===== config.mk =====
export PLATFORM = ihp-sg13g2
export DESIGN_NAME = mmu_sequencer
export DESIGN_NICKNAME = d
export VERILOG_FILES = /design/src/rtl/mmu_sequencer.sv
export SDC_FILE = /design/constraint.sdc
export NUM_CORES = 1
export LEC_CHECK = 0
export ABC_AREA = 1
export BUFFER_PORTS_ARGS = -buffer_cell sg13g2_buf_2
export CAP_MARGIN = 20
export CORE_MARGIN = 24
export CORE_UTILIZATION = 35
export CTS_CLUSTER_SIZE = 7
export DETAILED_ROUTE_END_ITERATION = 12
export PLACE_DENSITY = 0.66
export SLEW_MARGIN = 5
export SYNTH_ARGS = -nofsm -noshare
export SYNTH_HDL_FRONTEND = slang
export SYNTH_SLANG_ARGS = --single-unit

===== constraint.sdc =====
create_clock -name clk -period 3.8 [get_ports clk]
set_clock_uncertainty 0.1 [all_clocks]
set_input_delay 0.19 -clock clk [delete_from_list [all_inputs] [get_ports clk]]
set_output_delay 0.19 -clock clk [all_outputs]
set_load 0.01 [all_outputs]

===== src/rtl/mmu_sequencer.sv =====
// ============================================================================
// Module   : mmu_sequencer
// Purpose  : Job sequencer for the 3x3 matrix-multiply accelerator: loads W/X
//            into operand banks, runs the feed/drain schedule, unloads results.
//            Optional cycle counter enabled by MMU_SEQ_PERF_CNT_EN.
// Revision : 1.0  initial release
// ============================================================================
`default_nettype none

module mmu_sequencer #(
    parameter int DW           = 4,
    parameter int DRAIN_CYCLES = 4,
    parameter int DIM_W        = 2
) (
    input  logic             clk,
    input  logic             rst_n,
    input  logic             start,
    input  logic [DIM_W-1:0] row_w,
    input  logic [DIM_W-1:0] col_w,
    input  logic [DIM_W-1:0] row_x,
    input  logic [DIM_W-1:0] col_x,
    input  logic [DW-1:0]    in_data,
    input  logic             in_valid,
    output logic             in_ready,
    output logic             mem_clear,
    output logic             mem_we,
    output logic             mem_sel,
    output logic [3:0]       mem_addr,
    output logic [DW-1:0]    mem_wdata,
    output logic             feed_en,
    output logic [1:0]       feed_step,
    output logic [8:0]       mac_en,
    output logic [8:0]       mac_clr,
    output logic             res_valid,
    input  logic             res_ready,
    output logic [1:0]       res_row,
    output logic [1:0]       res_col,
    output logic             busy,
    output logic             done,
    output logic             err
`ifdef MMU_SEQ_PERF_CNT_EN
    ,
    output logic [15:0]      cyc_count
`endif
);

    localparam int DCW = (DRAIN_CYCLES > 1) ? $clog2(DRAIN_CYCLES) : 1;

    typedef enum logic [3:0] {
        S_IDLE   = 4'd0,
        S_ERR    = 4'd1,
        S_CLEAR  = 4'd2,
        S_LOAD_W = 4'd3,
        S_LOAD_X = 4'd4,
        S_FEED   = 4'd5,
        S_DRAIN  = 4'd6,
        S_UNLOAD = 4'd7,
        S_DONE   = 4'd8
    } state_t;

    state_t           state_q, state_d;
    logic [DIM_W-1:0] row_w_q, row_w_d, col_w_q, col_w_d;
    logic [DIM_W-1:0] row_x_q, row_x_d, col_x_q, col_x_d;
    logic [3:0]       cnt_q, cnt_d;
    logic [DCW-1:0]   drain_q, drain_d;
    logic [1:0]       res_row_q, res_row_d, res_col_q, res_col_d;
    logic             mem_we_q, mem_we_d, mem_sel_q, mem_sel_d;
    logic [3:0]       mem_addr_q, mem_addr_d;
    logic [DW-1:0]    mem_wdata_q, mem_wdata_d;

    logic [8:0]       w_mask;
    logic [3:0]       w_n_w, w_n_x;
    logic             w_dims_ok;
    logic             w_beat;
    logic             w_last_col, w_last_row;

    // Active cell mask: rows of the result are W rows, columns are X columns
    for (genvar gi = 0; gi < 3; gi++) begin : g_row
        for (genvar gj = 0; gj < 3; gj++) begin : g_col
            assign w_mask[gi*3+gj] = (DIM_W'(gi) < row_w_q) && (DIM_W'(gj) < col_x_q);
        end
    end

    assign w_n_w      = 4'(row_w_q) * 4'(col_w_q);
    assign w_n_x      = 4'(row_x_q) * 4'(col_x_q);
    assign w_dims_ok  = (row_w != '0) && (col_w != '0) && (row_x != '0) &&
                        (col_x != '0) && (col_w == row_x);
    assign w_beat     = in_valid && in_ready;
    assign w_last_col = (DIM_W'(res_col_q) == col_x_q - DIM_W'(1));
    assign w_last_row = (DIM_W'(res_row_q) == row_w_q - DIM_W'(1));

    always_comb begin
        state_d     = state_q;
        row_w_d     = row_w_q;
        col_w_d     = col_w_q;
        row_x_d     = row_x_q;
        col_x_d     = col_x_q;
        cnt_d       = cnt_q;
        drain_d     = drain_q;
        res_row_d   = res_row_q;
        res_col_d   = res_col_q;
        mem_we_d    = 1'b0;
        mem_sel_d   = mem_sel_q;
        mem_addr_d  = mem_addr_q;
        mem_wdata_d = mem_wdata_q;

        case (state_q)
            S_IDLE: begin
                if (start) begin
                    row_w_d = row_w;
                    col_w_d = col_w;
                    row_x_d = row_x;
                    col_x_d = col_x;
                    state_d = w_dims_ok ? S_CLEAR : S_ERR;
                end
            end
            S_ERR:   state_d = S_IDLE;
            S_CLEAR: begin
                cnt_d   = 4'd0;
                state_d = S_LOAD_W;
            end
            S_LOAD_W, S_LOAD_X: begin
                if (w_beat) begin
                    mem_we_d    = 1'b1;
                    mem_sel_d   = (state_q == S_LOAD_X);
                    mem_addr_d  = cnt_q;
                    mem_wdata_d = in_data;
                    if (cnt_q == ((state_q == S_LOAD_X) ? w_n_x : w_n_w) - 4'd1) begin
                        cnt_d   = 4'd0;
                        state_d = (state_q == S_LOAD_X) ? S_FEED : S_LOAD_X;
                    end else begin
                        cnt_d = cnt_q + 4'd1;
                    end
                end
            end
            S_FEED: begin
                if (cnt_q == 4'(col_w_q) - 4'd1) begin
                    cnt_d   = 4'd0;
                    drain_d = '0;
                    state_d = S_DRAIN;
                end else begin
                    cnt_d = cnt_q + 4'd1;
                end
            end
            S_DRAIN: begin
                if (drain_q == DCW'(DRAIN_CYCLES - 1)) begin
                    res_row_d = 2'd0;
                    res_col_d = 2'd0;
                    state_d   = S_UNLOAD;
                end else begin
                    drain_d = drain_q + DCW'(1);
                end
            end
            S_UNLOAD: begin
                if (res_ready) begin
                    if (w_last_col && w_last_row) begin
                        state_d = S_DONE;
                    end else if (w_last_col) begin
                        res_col_d = 2'd0;
                        res_row_d = res_row_q + 2'd1;
                    end else begin
                        res_col_d = res_col_q + 2'd1;
                    end
                end
            end
            S_DONE: begin
                res_row_d = 2'd0;
                res_col_d = 2'd0;
                state_d   = S_IDLE;
            end
            default: state_d = S_IDLE;
        endcase
    end

    always_ff @(posedge clk or negedge rst_n) begin
        if (!rst_n) begin
            state_q     <= S_IDLE;
            row_w_q     <= '0;
            col_w_q     <= '0;
            row_x_q     <= '0;
            col_x_q     <= '0;
            cnt_q       <= '0;
            drain_q     <= '0;
            res_row_q   <= '0;
            res_col_q   <= '0;
            mem_we_q    <= 1'b0;
            mem_sel_q   <= 1'b0;
            mem_addr_q  <= '0;
            mem_wdata_q <= '0;
        end else begin
            state_q     <= state_d;
            row_w_q     <= row_w_d;
            col_w_q     <= col_w_d;
            row_x_q     <= row_x_d;
            col_x_q     <= col_x_d;
            cnt_q       <= cnt_d;
            drain_q     <= drain_d;
            res_row_q   <= res_row_d;
            res_col_q   <= res_col_d;
            mem_we_q    <= mem_we_d;
            mem_sel_q   <= mem_sel_d;
            mem_addr_q  <= mem_addr_d;
            mem_wdata_q <= mem_wdata_d;
        end
    end

    // Accumulators stay live from FEED through the end of UNLOAD
    always_comb begin
        in_ready  = (state_q == S_LOAD_W) || (state_q == S_LOAD_X);
        mem_clear = (state_q == S_CLEAR);
        feed_en   = (state_q == S_FEED);
        feed_step = (state_q == S_FEED) ? cnt_q[1:0] : 2'd0;
        mac_en    = ((state_q == S_FEED) || (state_q == S_DRAIN)) ? w_mask : 9'h000;
        mac_clr   = ((state_q == S_FEED) || (state_q == S_DRAIN) ||
                     (state_q == S_UNLOAD)) ? ~w_mask : 9'h1FF;
        res_valid = (state_q == S_UNLOAD);
        busy      = (state_q != S_IDLE);
        done      = (state_q == S_DONE);
        err       = (state_q == S_ERR);
    end

    assign mem_we    = mem_we_q;
    assign mem_sel   = mem_sel_q;
    assign mem_addr  = mem_addr_q;
    assign mem_wdata = mem_wdata_q;
    assign res_row   = res_row_q;
    assign res_col   = res_col_q;

`ifdef MMU_SEQ_PERF_CNT_EN
    logic [15:0] cyc_q, cyc_d;

    always_comb begin
        cyc_d = cyc_q;
        if ((state_q == S_IDLE) && start) begin
            cyc_d = 16'd0;
        end else if ((state_q != S_IDLE) && (cyc_q != 16'hFFFF)) begin
            cyc_d = cyc_q + 16'd1;
        end
    end

    always_ff @(posedge clk or negedge rst_n) begin
        if (!rst_n) begin
            cyc_q <= 16'd0;
        end else begin
            cyc_q <= cyc_d;
        end
    end

    assign cyc_count = cyc_q;
`endif

endmodule

`default_nettype wire


; ---- After elaboration in Yosys (flattened, before gate mapping)
; Cells that the tools add are included.
[word_totals]
output_inout_bits = 41
ff_bits = 32
[classes]
n_eq_ne = 24
mul = 2
order_cmp = 6
n_reduce_logical = 35
n_addsub = 8
n_bitwise = 1
mux = 32
[op_table]
columns = op, count
row1 = $mux 4, 11
row2 = $pmux 4 s6, 1
row3 = $mux 2, 11
row4 = $mux 9, 2
row5 = $eq 4x3->1 const B, 4
row6 = $logic_and 1x1->1, 15
row7 = $ne 2x2->1 const B, 6
row8 = $pmux 2 s3, 2
row9 = $pmux 4 s3, 1
row10 = $reduce_bool 2->1, 5
row11 = $not 9->9, 1
row12 = $eq 4x2->1 const B, 2
row13 = $eq 4x4->1, 2
row14 = $lt 1x2->1 const A, 4
row15 = $mul 2x2->4, 2
row16 = $ne 2x1->1 const B, 4
row17 = $reduce_and 7->1, 1
row18 = $add 2x1->2 const B, 3
row19 = $eq 2x2->1, 3
row20 = $reduce_and 2->1, 3
row21 = $reduce_bool 3->1, 2
row22 = $reduce_and 5->1, 1
row23 = $add 4x1->4 const B, 1
row24 = $eq 4x1->1 const B, 1
row25 = other kinds (14), 20

; ---- Depth between registers and ports, before layout
; Gate-level depths: netlist (run 1).
[logic_depth]
ltp_word = 8
depth_mapped = 16
ltp_nobuf = 16

; ---- Worst setup path after synthesis (run 1)
; Ideal clock, no wire load.
[synth_path]
path_kind = reg2reg
startpoint = register state_q[1]
endpoint = register state_q[0]
synth_period_minus_slack_ns = 1.396
arrival_ns = 1.175
slack_ns = 2.404
t_required_ns = 3.580
path_stages_with_launch = 15
path_cell_list = dfrbpq_1 nor2_2 nand2_2 nand3_1 nand2_2 nor2b_1 nand2_2 nand2_1 nand2_1 nand2_1 nand3_1 nand2_2 nand3_1 nand2_1 nand2_1
[synth_via]
elab_chain_len = 6
word_cells_on_any_way = 25
cone_classes = add/sub: 1 / eq/ne: 14 / mux: 5 / reduce/logical: 5
[synth_lines]
columns = item, line
row1 = "start, declared", 61  ; state_t state_q, state_d;
row2 = "start signal, assigned", 191  ; state_q <= state_d;
row3 = $eq 4x3->1, --
row4 = $mux 4, 128  ; if (cnt_q == ((state_q == S_LOAD_X) ? w_n_x : w_n_w) - 4'd1) begin
row5 = $sub 4x1->4, 128
row6 = $eq 4x4->1, 128
row7 = $ne 2x2->1 (no source line), --
row8 = $reduce_and 7->1 (no source line), --
; Several ways; a longest one is shown, not always the timed one. The select of a mux whose other input is x is not followed.
; A chain may end at the register's enable or synchronous reset.

; ---- Worst setup path in the final report (run 1)
[layout_path]
startpoint = register state_q[2]
endpoint = output mac_en[8]
[layout_via]
elab_chain_len = 3
word_cells_on_any_way = 4
cone_classes = eq/ne: 2 / mux: 1 / reduce/logical: 1
[layout_lines]
columns = item, line
row1 = $eq 4x3->1, 213  ; mac_en = ((state_q == S_FEED) || (state_q == S_DRAIN)) ? w_mask : 9'h000;
row2 = $logic_or 1x1->1 *, 213
row3 = $mux 9 *, 213
row4 = "end, declared", 32  ; output logic [8:0] mac_en,
; Mark *: on every way between the ends. The rest lies on a longest branch, timed or not.

==> out/results.ini, run 1 <==
[drt]
drc = 0
ant_nets = 0
routedWlPerCell_um = 24.37
via_per_inst = 5.576
dr.pass1.iters = 4
wirelength_mm = 8.164
dr_wl_metal4_um = 141
wl_metal2_mm = 4.957
num_vias = 1868
dr.first_iter.drc_count = 118
wl_metal3_mm = 3.065

[setup_path]
r2r_start = state_q[1]$_DFFE_PN0P_
ff2ff_path_depth = 14
endpoint_kind = primary output
startpoint_type = flip-flop
crit_fanout = 5
critical_path_class = reg -> out
required_ps = 3510
worstPathArrival_ps = 1420
reg2reg_slack_ps = 2140
r2r_end = state_q[0]$_DFFE_PN0P_

[clock_network]
cts_sinks = 32
numCtsBuffers = 9
htree_levels = 3
cts_resized = 0
clock_path_buffers = 2
clk_latency_ps = 220
holdBufCountCts = 0
post-cts-setup-buffer-count = 0
cts_tree = done
clkTransAtPathRegs_ps = 40
cts-root-buf = buf_4

[global_route]
grt_pass1_vias = 1949
grt_overflow = 0
use_metal2_pct = 14.69
grt_pass1_wl_mm = 12.70
grt_max_degree = 9
grt.total_usage_pct = 5.230
top_usage_layer = Metal2
use_metal4_pct = 0
grtUsagemetal3_pct = 7.125
antenna_found_initial = 0

[synthesis]
ys.flop_type = dfrbpq_1
ys_seq_elements = 32
yosysMostFrequentCell = nor2_1
syn_nets = 282
synthSimpleGateAreaFrac_pct = 33.06
synth-compound-area-share_pct = 9.547
syn_area_mm2 = 0.003573
syn-instance-count = 265
yosysUniqueCellTypes = 26
synthXorXnorAreaFrac_pct = 3.250
ys_seq_area_share_pct = 43.88
synth.area.top_cells = dfrbpq_1 (44%), nor2_1 (8.9%), nand2_1 (8.5%)
synth_top_area_share_pct = 43.88
netlist.top_cell.by_area = dfrbpq_1
ys_top_cells_by_count = nor2_1 (44), nand2_1 (42), inv_1 (38), dfrbpq_1 (32), a21oi_1 (19)
muxShareOfSynthArea_pct = 2.539
synth_comb_area_leader = simple AND/OR/NAND/NOR gates
yosys_warnings = 1
syn_avg_cell_area_um2 = 13.48

[min_path]
holdPathStages = 2
holdPathEnd = mem_wdata[1]$_DFFE_PN0P_
holdCritPathClass = in -> reg
hp-start = in_data[1]

[floorplanning]
die-area_mm2 = 0.02221
io_pins = 58
coreArea_mm2 = 0.009907
dieHeight_um = 149.0
initial_core_util_pct = 36.06
rows = 26
fp.dieW_um = 149.0
num_tap_cells = 0

[layout]
fin_util_pct = 42.56
num_antenna_cells = 0
drive_above_1_share_pct = 22.69
area_growth_pct = 18.03
final_nets = 354

[timing]
finalCriticalPeriod_ps = 1712
fmax_ghz = 0.5841
finalCritPeriodShare_pct = 45.05
tightest_slew_ps = 345.2
drv_fanout = 0
fin_ws_ps = 2088
setup_viol_count_final = 0
setup-tns-final_ps = 0
maxSlewHeadroom_pct = 86.23
rsz0062_at_grt = false
finalHoldViolCount = 0
slew_viol_final = 0

[place]
numPortBuffers = 57
dpl.hpwl_mm = 6.768
gp_congestion = 0.4823
post-place-ws_ps = 2155

[power_and_ir_drop]
p_leak_nw = 371.5
power_density_mw_per_mm2 = 363.8
irDropWorstVdd_v = 0.002045

[outcome]
status = finished clean

[job]
drv_cap = 0

-- placed cells by master, fill, tap and decap left out, types with 2 or more instances in the layout --
| cell type | n |
|---|---|
| nor2_1 | 44 |
| a21o_1 | 2 |
| buf_2 | 57 |
| nor2b_1 | 4 |
| inv_1 | 38 |
| and2_1 | 2 |
| nor2_2 | 4 |
| nand4_1 | 4 |
| nand2_1 | 42 |
| dfrbpq_1 | 32 |
| nor3_1 | 5 |
| nand3b_1 | 4 |
| and3_1 | 3 |
| nand2_2 | 5 |
| mux2_1 | 5 |
| a21oi_1 | 19 |
| buf_4 | 9 |
| buf_1 | 9 |
| xnor2_1 | 7 |
| nand3_1 | 14 |
| nand2b_1 | 8 |
| o21ai_1 | 13 |
-- logic make-up (layout without fill, tap and decap cells) --
logic type             count (synthesis)  in the layout
XOR/XNOR                               8              8
multiplexers                           5              5
AO/OA/AOI/OAI                         36             36
AND/OR/NAND/NOR                      141            141
flip-flops                            32             32
buffers and inverters                 43            113
-- per-layer routing --
metal / part of all wire (%) / vias to the layer above
Metal5: 0 / -
Metal4: 1.7 / 0
Metal3: 38 / 26
Metal2: 61 / 829
Metal1: - / 1013
-- critical path, stage by stage, from the launching register on --
cell and delay, ps:
dfrbpq_1 200, inv_1 70, nor2_2 80, inv_1 110, nor2_1 100, inv_1 70, nor2_1 90, nand2_1 120
inv_1 80, nand3_1 100, nor2_1 80, buf_2 100
-- metrics by stage --
stage | total power (W) | cells | instance area (um^2) | hold slack (ps)
2_1_floorplan | 0.001184 | 265 | 3573 | 171.4
3_3_place_gp | 0.001367 | 326 | 4086 | 187.3
3_5_place_dp | 0.001381 | 326 | 4086 | 185.3
4_1_cts | 0.001548 | 335 | 4217 | 50.87
5_1_grt | 0.001654 | 335 | 4217 | 40.71
6_report | 0.001534 | 335 | 4217 | 57.73
-- state kept, by name, indices dropped and copies added (netlist names) --
signal / cells
row_x_q: 2
col_x_q: 2
state_q: 4
col_w_q: 2
cnt_q: 4
res_col: 2
mem_we: 1
res_row: 2
mem_sel: 1
mem_addr: 4
drain_q: 2
row_w_q: 2
mem_wdata: 4
-- how the worst max path moves through the flow --
stage	startpoint	slack (ps)	cells after the start	to
2_1_floorplan	state_q[1]$_DFFE_PN0P_	2400	14	state_q[0]$_DFFE_PN0P_
3_3_place_gp	state_q[1]$_DFFE_PN0P_	2190	14	state_q[1]$_DFFE_PN0P_
3_5_place_dp	state_q[1]$_DFFE_PN0P_	2160	14	state_q[0]$_DFFE_PN0P_
4_1_cts	state_q[2]$_DFFE_PN0P_	2090	11	mac_en[8]
5_1_grt	state_q[2]$_DFFE_PN0P_	1860	11	mac_en[8]
6_report	state_q[2]$_DFFE_PN0P_	2090	11	mac_en[8]
-- final cells by class --
cell class	instances	area, um^2
Multi-Input combinational cell	190	1729
Inverter	38	206.8
Timing Repair Buffer	66	582.4
Clock buffer	9	130.6
Fill cell	635	5690
Sequential cell	32	1568
-- report_power, final --
| part | switching [W] | total (W) | internal (W) |
|---|---|---|---|
| logic | 0.000354 | 0.000619 | 0.000264 |
| registers | 0.0000874 | 0.000751 | 0.000664 |
| clock network | 0.0000774 | 0.000164 | 0.0000864 |
(Power assumes the default switching activity.)
==> run 2: changes to the inputs <==
--- a/config.mk
+++ b/config.mk
@@ -12,7 +12,7 @@
 export CORE_UTILIZATION = 35
 export CTS_CLUSTER_SIZE = 7
 export DETAILED_ROUTE_END_ITERATION = 12
-export PLACE_DENSITY = 0.66
+export PLACE_DENSITY = 0.68
 export SLEW_MARGIN = 5
 export SYNTH_ARGS = -nofsm -noshare
 export SYNTH_HDL_FRONTEND = slang
==> constraint.sdc (replaced) <==
create_clock -name clk -period 1.4 [get_ports clk]
set_clock_uncertainty 0.1 [all_clocks]
set_input_delay 0.07 -clock clk [delete_from_list [all_inputs] [get_ports clk]]
set_output_delay 0.07 -clock clk [all_outputs]
set_load 0.01 [all_outputs]
==> out/results.ini, run 2 (synthesis gave the netlist of run 1 again) <==
[outcome]
status = complete, but fails checks
violations = setup timing

[layout]
num_antenna_cells = 0
finalNonFillerCells = 406
final_nets = 425
area_growth_pct = 42.41
final_common_cell = buf_2
final_area_mm2 = 0.005088
final_cell_mix = buf_2 (71), buf_1 (49), nand2_1 (34)
drive_above_1_share_pct = 32.51

[floorplanning]
initial_core_util_pct = 36.06
die-area_mm2 = 0.02221
io_pins = 58
dieHeight_um = 149.0
coreArea_mm2 = 0.009907
num_tap_cells = 0
rows = 26
fp.dieW_um = 149.0

[clock_network]
clkTransAtPathRegs_ps = 40
cts-root-buf = buf_4
cts_sinks = 32
clock_path_buffers = 2
clk_latency_ps = 220
cts_tree = done
numCtsBuffers = 9
htree_levels = 3

[drt]
routedWlPerCell_um = 20.96
ant_nets = 0
via_per_inst = 5.099
wl_metal2_mm = 5.336
dr.pass1.iters = 4
wirelength_mm = 8.509
num_vias = 2070
drc = 0
dr_wl_metal4_um = 189
wl_metal3_mm = 2.982
dr.first_iter.drc_count = 109

[min_path]
holdCritPathClass = in -> reg
hp-start = in_valid

[power_and_ir_drop]
swShare_pct = 33.74
p_leak_nw = 334.0
pwr-share-seq_pct = 43.2
switching_power_w = 0.001552
p_total_w = 0.004600
pwr-share-comb_pct = 47.3
p_int_w = 0.003048
power_density_mw_per_mm2 = 904.1
p_clk_share_pct = 9.5
irDropWorstVdd_v = 0.01138

[place]
dpl.cell_count = 357
dpl.hpwl_mm = 6.632
gp_congestion = 0.4781
dpl-instance-area_mm2 = 0.004320
numPortBuffers = 57

[timing]
setup_viol_count_final = 26
finalHoldViolCount = 0
fmax_ghz = 0.6714
drv_fanout = 0
slew_viol_final = 0
setup-tns-final_ps = -1183
finalCriticalPeriod_ps = 1489
tightest_slew_ps = 221.9
finalCritPeriodShare_pct = 106.4
fin_ws_ps = -89.48
rsz0062_at_grt = true
maxSlewHeadroom_pct = 91.15

[setup_path]
worstPathArrival_ps = 1320
reg2reg_slack_ps = -80
required_ps = 1230
critical_path_class = reg -> out
path_common_cell = nor2_2
cp_slowest_cell = dfrbpq_1
path_cells = inv_2 > nor2_2 > buf_2 > inv_4 > buf_8 > nor2_2 > inv_2 > nor2_2 > nand2b_1 > nand2b_1 > buf_1 > buf_2
slowest_delay_ps = 190
crit_fanout = 3
r2r_start = state_q[2]$_DFFE_PN0P_
crit_start = state_q[2]$_DFFE_PN0P_
startpoint_type = flip-flop
endpoint_kind = primary output

[job]
drv_cap = 0

[global_route]
grt_pass1_wl_mm = 12.98
grt_pass1_vias = 2031
grt_max_degree = 9
grt.total_usage_pct = 5.266
grt_overflow = 0
antenna_found_initial = 0

run 2: cell types whose count changed in the layout (fill, tap and decap cells not counted), moves of 13 or more:
cell | previous run | this run
buf_1 | 9 | 49
nor2_1 | 44 | 29
nor2_2 | 4 | 19
buf_2 | 57 | 71
dlygate4sd3_1 | 0 | 13
run 2: worst max-delay path: cells and delay by family (launching register included):
family                 cells  cell delay, ps
AND/OR/NAND/NOR            5             430
flip-flops                 1             190
buffers and inverters      7             470
run 2: path summary, 6_finish.rpt:
check,end,cells past startpoint
setup / recovery,mac_clr[6],12
hold / removal,mem_we$_DFF_PN0_,3
setup reg to reg,state_q[0]$_DFFE_PN0P_,14
hold reg to reg,mem_sel$_DFFE_PN0P_,2
max in group asynchronous,cnt_q[2]$_DFFE_PN0P_,4
min in group asynchronous,drain_q[0]$_DFFE_PN0P_,2
run 2: repair_timing:
| action | CTS | global route |
|---|---|---|
| hold endpoints to repair | 14 | 0 |
| setup buffers | 13 | 16 |
| resized for setup | 26 | 29 |
| pin swaps | 12 | 18 |
| hold buffers | 13 | 0 |
| setup endpoints to repair | 21 | 41 |
run 2: layout make-up:
cell class / count / area, um^2
fill: 581 / 4819
clock buffer: 9 / 130.6
inverter: 38 / 226.8
timing repair buffer: 137 / 1306
sequential: 32 / 1569
multi-input combinational: 190 / 1854
run 2: layer usage:
metal | track usage [%] | vias up | share of wire, %
Metal1 | - | 1159 | -
Metal2 | 14.77 | 875 | 63
Metal3 | 7.189 | 36 | 35
Metal4 | 0 | 0 | 2.2
Metal5 | 0 | - | 0
run 2: power by group through the flow:
stage	clock network (W)	logic [W]	registers, W
after detailed placement	0	0.00187	0.00199
after floorplan	0	0.00120	0.00202
final	0.000439	0.00218	0.00198
after global placement	0	0.00184	0.00198
after global routing	0.000493	0.00242	0.00203
after CTS	0.000455	0.00205	0.00198
run 2: stage by stage:
stage,util [%],hold WS [ps],setup slack [ps]
6_report,51.36,24.38,-89.48
5_1_grt,51.36,11.77,-199.1
4_1_cts,49.10,25.70,-77.36
3_5_place_dp,43.61,161.7,-71.10
3_3_place_gp,43.61,158.3,-1.808
2_1_floorplan,-,67.01,4.460
==> run 3: changes to the inputs <==
--- a/config.mk
+++ b/config.mk
@@ -6,13 +6,13 @@
 export NUM_CORES = 1
 export LEC_CHECK = 0
 export ABC_AREA = 1
-export BUFFER_PORTS_ARGS = -buffer_cell sg13g2_buf_2
 export CAP_MARGIN = 20
 export CORE_MARGIN = 24
 export CORE_UTILIZATION = 35
 export CTS_CLUSTER_SIZE = 7
 export DETAILED_ROUTE_END_ITERATION = 12
-export PLACE_DENSITY = 0.68
+export DONT_BUFFER_PORTS = 1
+export PLACE_DENSITY = 0.61
 export SLEW_MARGIN = 5
 export SYNTH_ARGS = -nofsm -noshare
 export SYNTH_HDL_FRONTEND = slang
==> out/results.ini, run 3 (synthesis gave the netlist of run 1 again) <==
[layout]
drive_above_1_share_pct = 20.96
final_common_cell = buf_1
area_growth_pct = 28.64
final_cell_mix = buf_1 (54), nand2_1 (35), dfrbpq_1 (31)
num_antenna_cells = 0
fillers = 627
fin_util_pct = 46.39
finalNonFillerCells = 353
final_area_mm2 = 0.004596
final_nets = 372

[place]
gp_congestion = 0.4710
dpl.cell_count = 309
post-place-ws_ps = -49.61
dpl.hpwl_mm = 6.326
numPortBuffers = 0
dpl-instance-area_mm2 = 0.003890

[power_and_ir_drop]
p_leak_nw = 353.1
pwr-share-comb_pct = 43.4
p_int_w = 0.002883
switching_power_w = 0.001518
pwr-share-seq_pct = 46.4
swShare_pct = 34.49
p_total_w = 0.004401
power_density_mw_per_mm2 = 957.6
p_clk_share_pct = 10.2
irDropWorstVdd_v = 0.02021

[timing]
tightest_slew_ps = 276.6
rsz0062_at_grt = true
setup_viol_count_final = 15
finalCriticalPeriod_ps = 1486
slew_viol_final = 0
fin_ws_ps = -85.69
finalCritPeriodShare_pct = 106.1
finalHoldViolCount = 0
drv_fanout = 0
fmax_ghz = 0.6731
maxSlewHeadroom_pct = 88.97

[global_route]
grt_pass1_vias = 1923
grt_max_degree = 33
grt_overflow = 0
grt.total_usage_pct = 5.257
grt_pass1_wl_mm = 12.76
antenna_found_initial = 0

[floorplanning]
dieHeight_um = 149.0
die-area_mm2 = 0.02221
io_pins = 58
initial_core_util_pct = 36.06
rows = 26
coreArea_mm2 = 0.009907
fp.dieW_um = 149.0
num_tap_cells = 0

[outcome]
status = complete, but fails checks
violations = setup timing

[setup_path]
r2r_end = state_q[0]$_DFFE_PN0P_
endpoint_kind = flip-flop
reg2reg_slack_ps = -90
critical_path_class = reg -> reg
crit_fanout = 5
ff2ff_path_depth = 14
r2r_start = state_q[2]$_DFFE_PN0P_
required_ps = 1410
startpoint_type = flip-flop
worstPathArrival_ps = 1490

[clock_network]
cts_tree = done
clock_path_buffers = 2
clkTransAtPathRegs_ps = 40
cts_sinks = 32
clk_latency_ps = 220
htree_levels = 3
numCtsBuffers = 9
cts-root-buf = buf_4

[drt]
drc = 0
num_vias = 1964
via_per_inst = 5.564
dr.first_iter.drc_count = 79
routedWlPerCell_um = 24.08
ant_nets = 0
dr.pass1.iters = 4
wirelength_mm = 8.502

[min_path]
holdPathStages = 3
holdPathEnd = mem_we$_DFF_PN0_
holdCritPathClass = in -> reg
hp-start = in_valid

[job]
drv_cap = 0

run 3: cell types whose count changed in the layout (fill, tap and decap cells not counted), sizes merged:
cell	before	now
dlygate4sd3	13	14
buf	133	79
run 3: through the flow:
step / hold slack [ps] / setup TNS, ps
6_report: 20.31 / -851.1
5_1_grt: 8.005 / -3950
4_1_cts: 27.95 / -318.6
3_5_place_dp: 83.06 / -153.1
3_3_place_gp: 83.07 / -101.9
2_1_floorplan: 67.01 / 0
run 3: timing repair:
item | CTS | global route
pin swaps | 9 | 12
endpoints found under the hold margin | 44 | 0
hold buffers | 14 | 0
setup buffers | 11 | 6
resized for setup | 30 | 23
endpoints found under the setup margin | 20 | 51
run 3: worst max-delay path by stage:
| stage | startpoint | end | slack, ps | depth (start not counted) |
|---|---|---|---|---|
| after floorplan | state_q[1]$_DFFE_PN0P_ | state_q[0]$_DFFE_PN0P_ | 4 | 14 |
| after global placement | state_q[2]$_DFFE_PN0P_ | state_q[0]$_DFFE_PN0P_ | -30 | 14 |
| after detailed placement | state_q[2]$_DFFE_PN0P_ | state_q[2]$_DFFE_PN0P_ | -50 | 15 |
| after CTS | state_q[2]$_DFFE_PN0P_ | mac_clr[8] | -50 | 12 |
| after global routing | state_q[2]$_DFFE_PN0P_ | mac_en[8] | -220 | 12 |
| final | state_q[2]$_DFFE_PN0P_ | state_q[0]$_DFFE_PN0P_ | -90 | 14 |
run 3: power groups by stage:
stage / registers (W) / logic [W] / clock network (W)
finish: 0.00204 / 0.00191 / 0.000449
global route: 0.00210 / 0.00213 / 0.000507
CTS: 0.00206 / 0.00182 / 0.000463
detailed placement: 0.00206 / 0.00164 / 0
global placement: 0.00206 / 0.00161 / 0
floorplan: 0.00202 / 0.00120 / 0
run 3: worst max-delay path, stage by stage, from the launching register on:
cell	delay [ps]
dfrbpq_2	200
inv_4	30
nor2_2	70
nand2_2	100
nor2_2	90
nand2_2	60
nand2_2	50
xnor2_1	100
nand2_1	70
o21ai_1	50
nand3_1	110
nand2_2	60
nand3_1	140
nand2_1	70
nand2_1	50
run 3: area by class of cell:
type / instances / area, um^2 / area share, %
clock buffer: 9 / 130.6 / 2.842
timing repair buffer: 84 / 823.7 / 17.92
inverter: 38 / 226.8 / 4.935
multi-input combinational: 190 / 1845 / 40.15
sequential: 32 / 1569 / 34.15
run 3: layer usage:
metal / global-route usage, % / routed length (um) / vias to the layer above
Metal4: 0 / 234 / 0
Metal1: - / - / 1056
Metal5: 0 / 0 / -
Metal2: 14.98 / 5276 / 873
Metal3: 6.996 / 2991 / 35
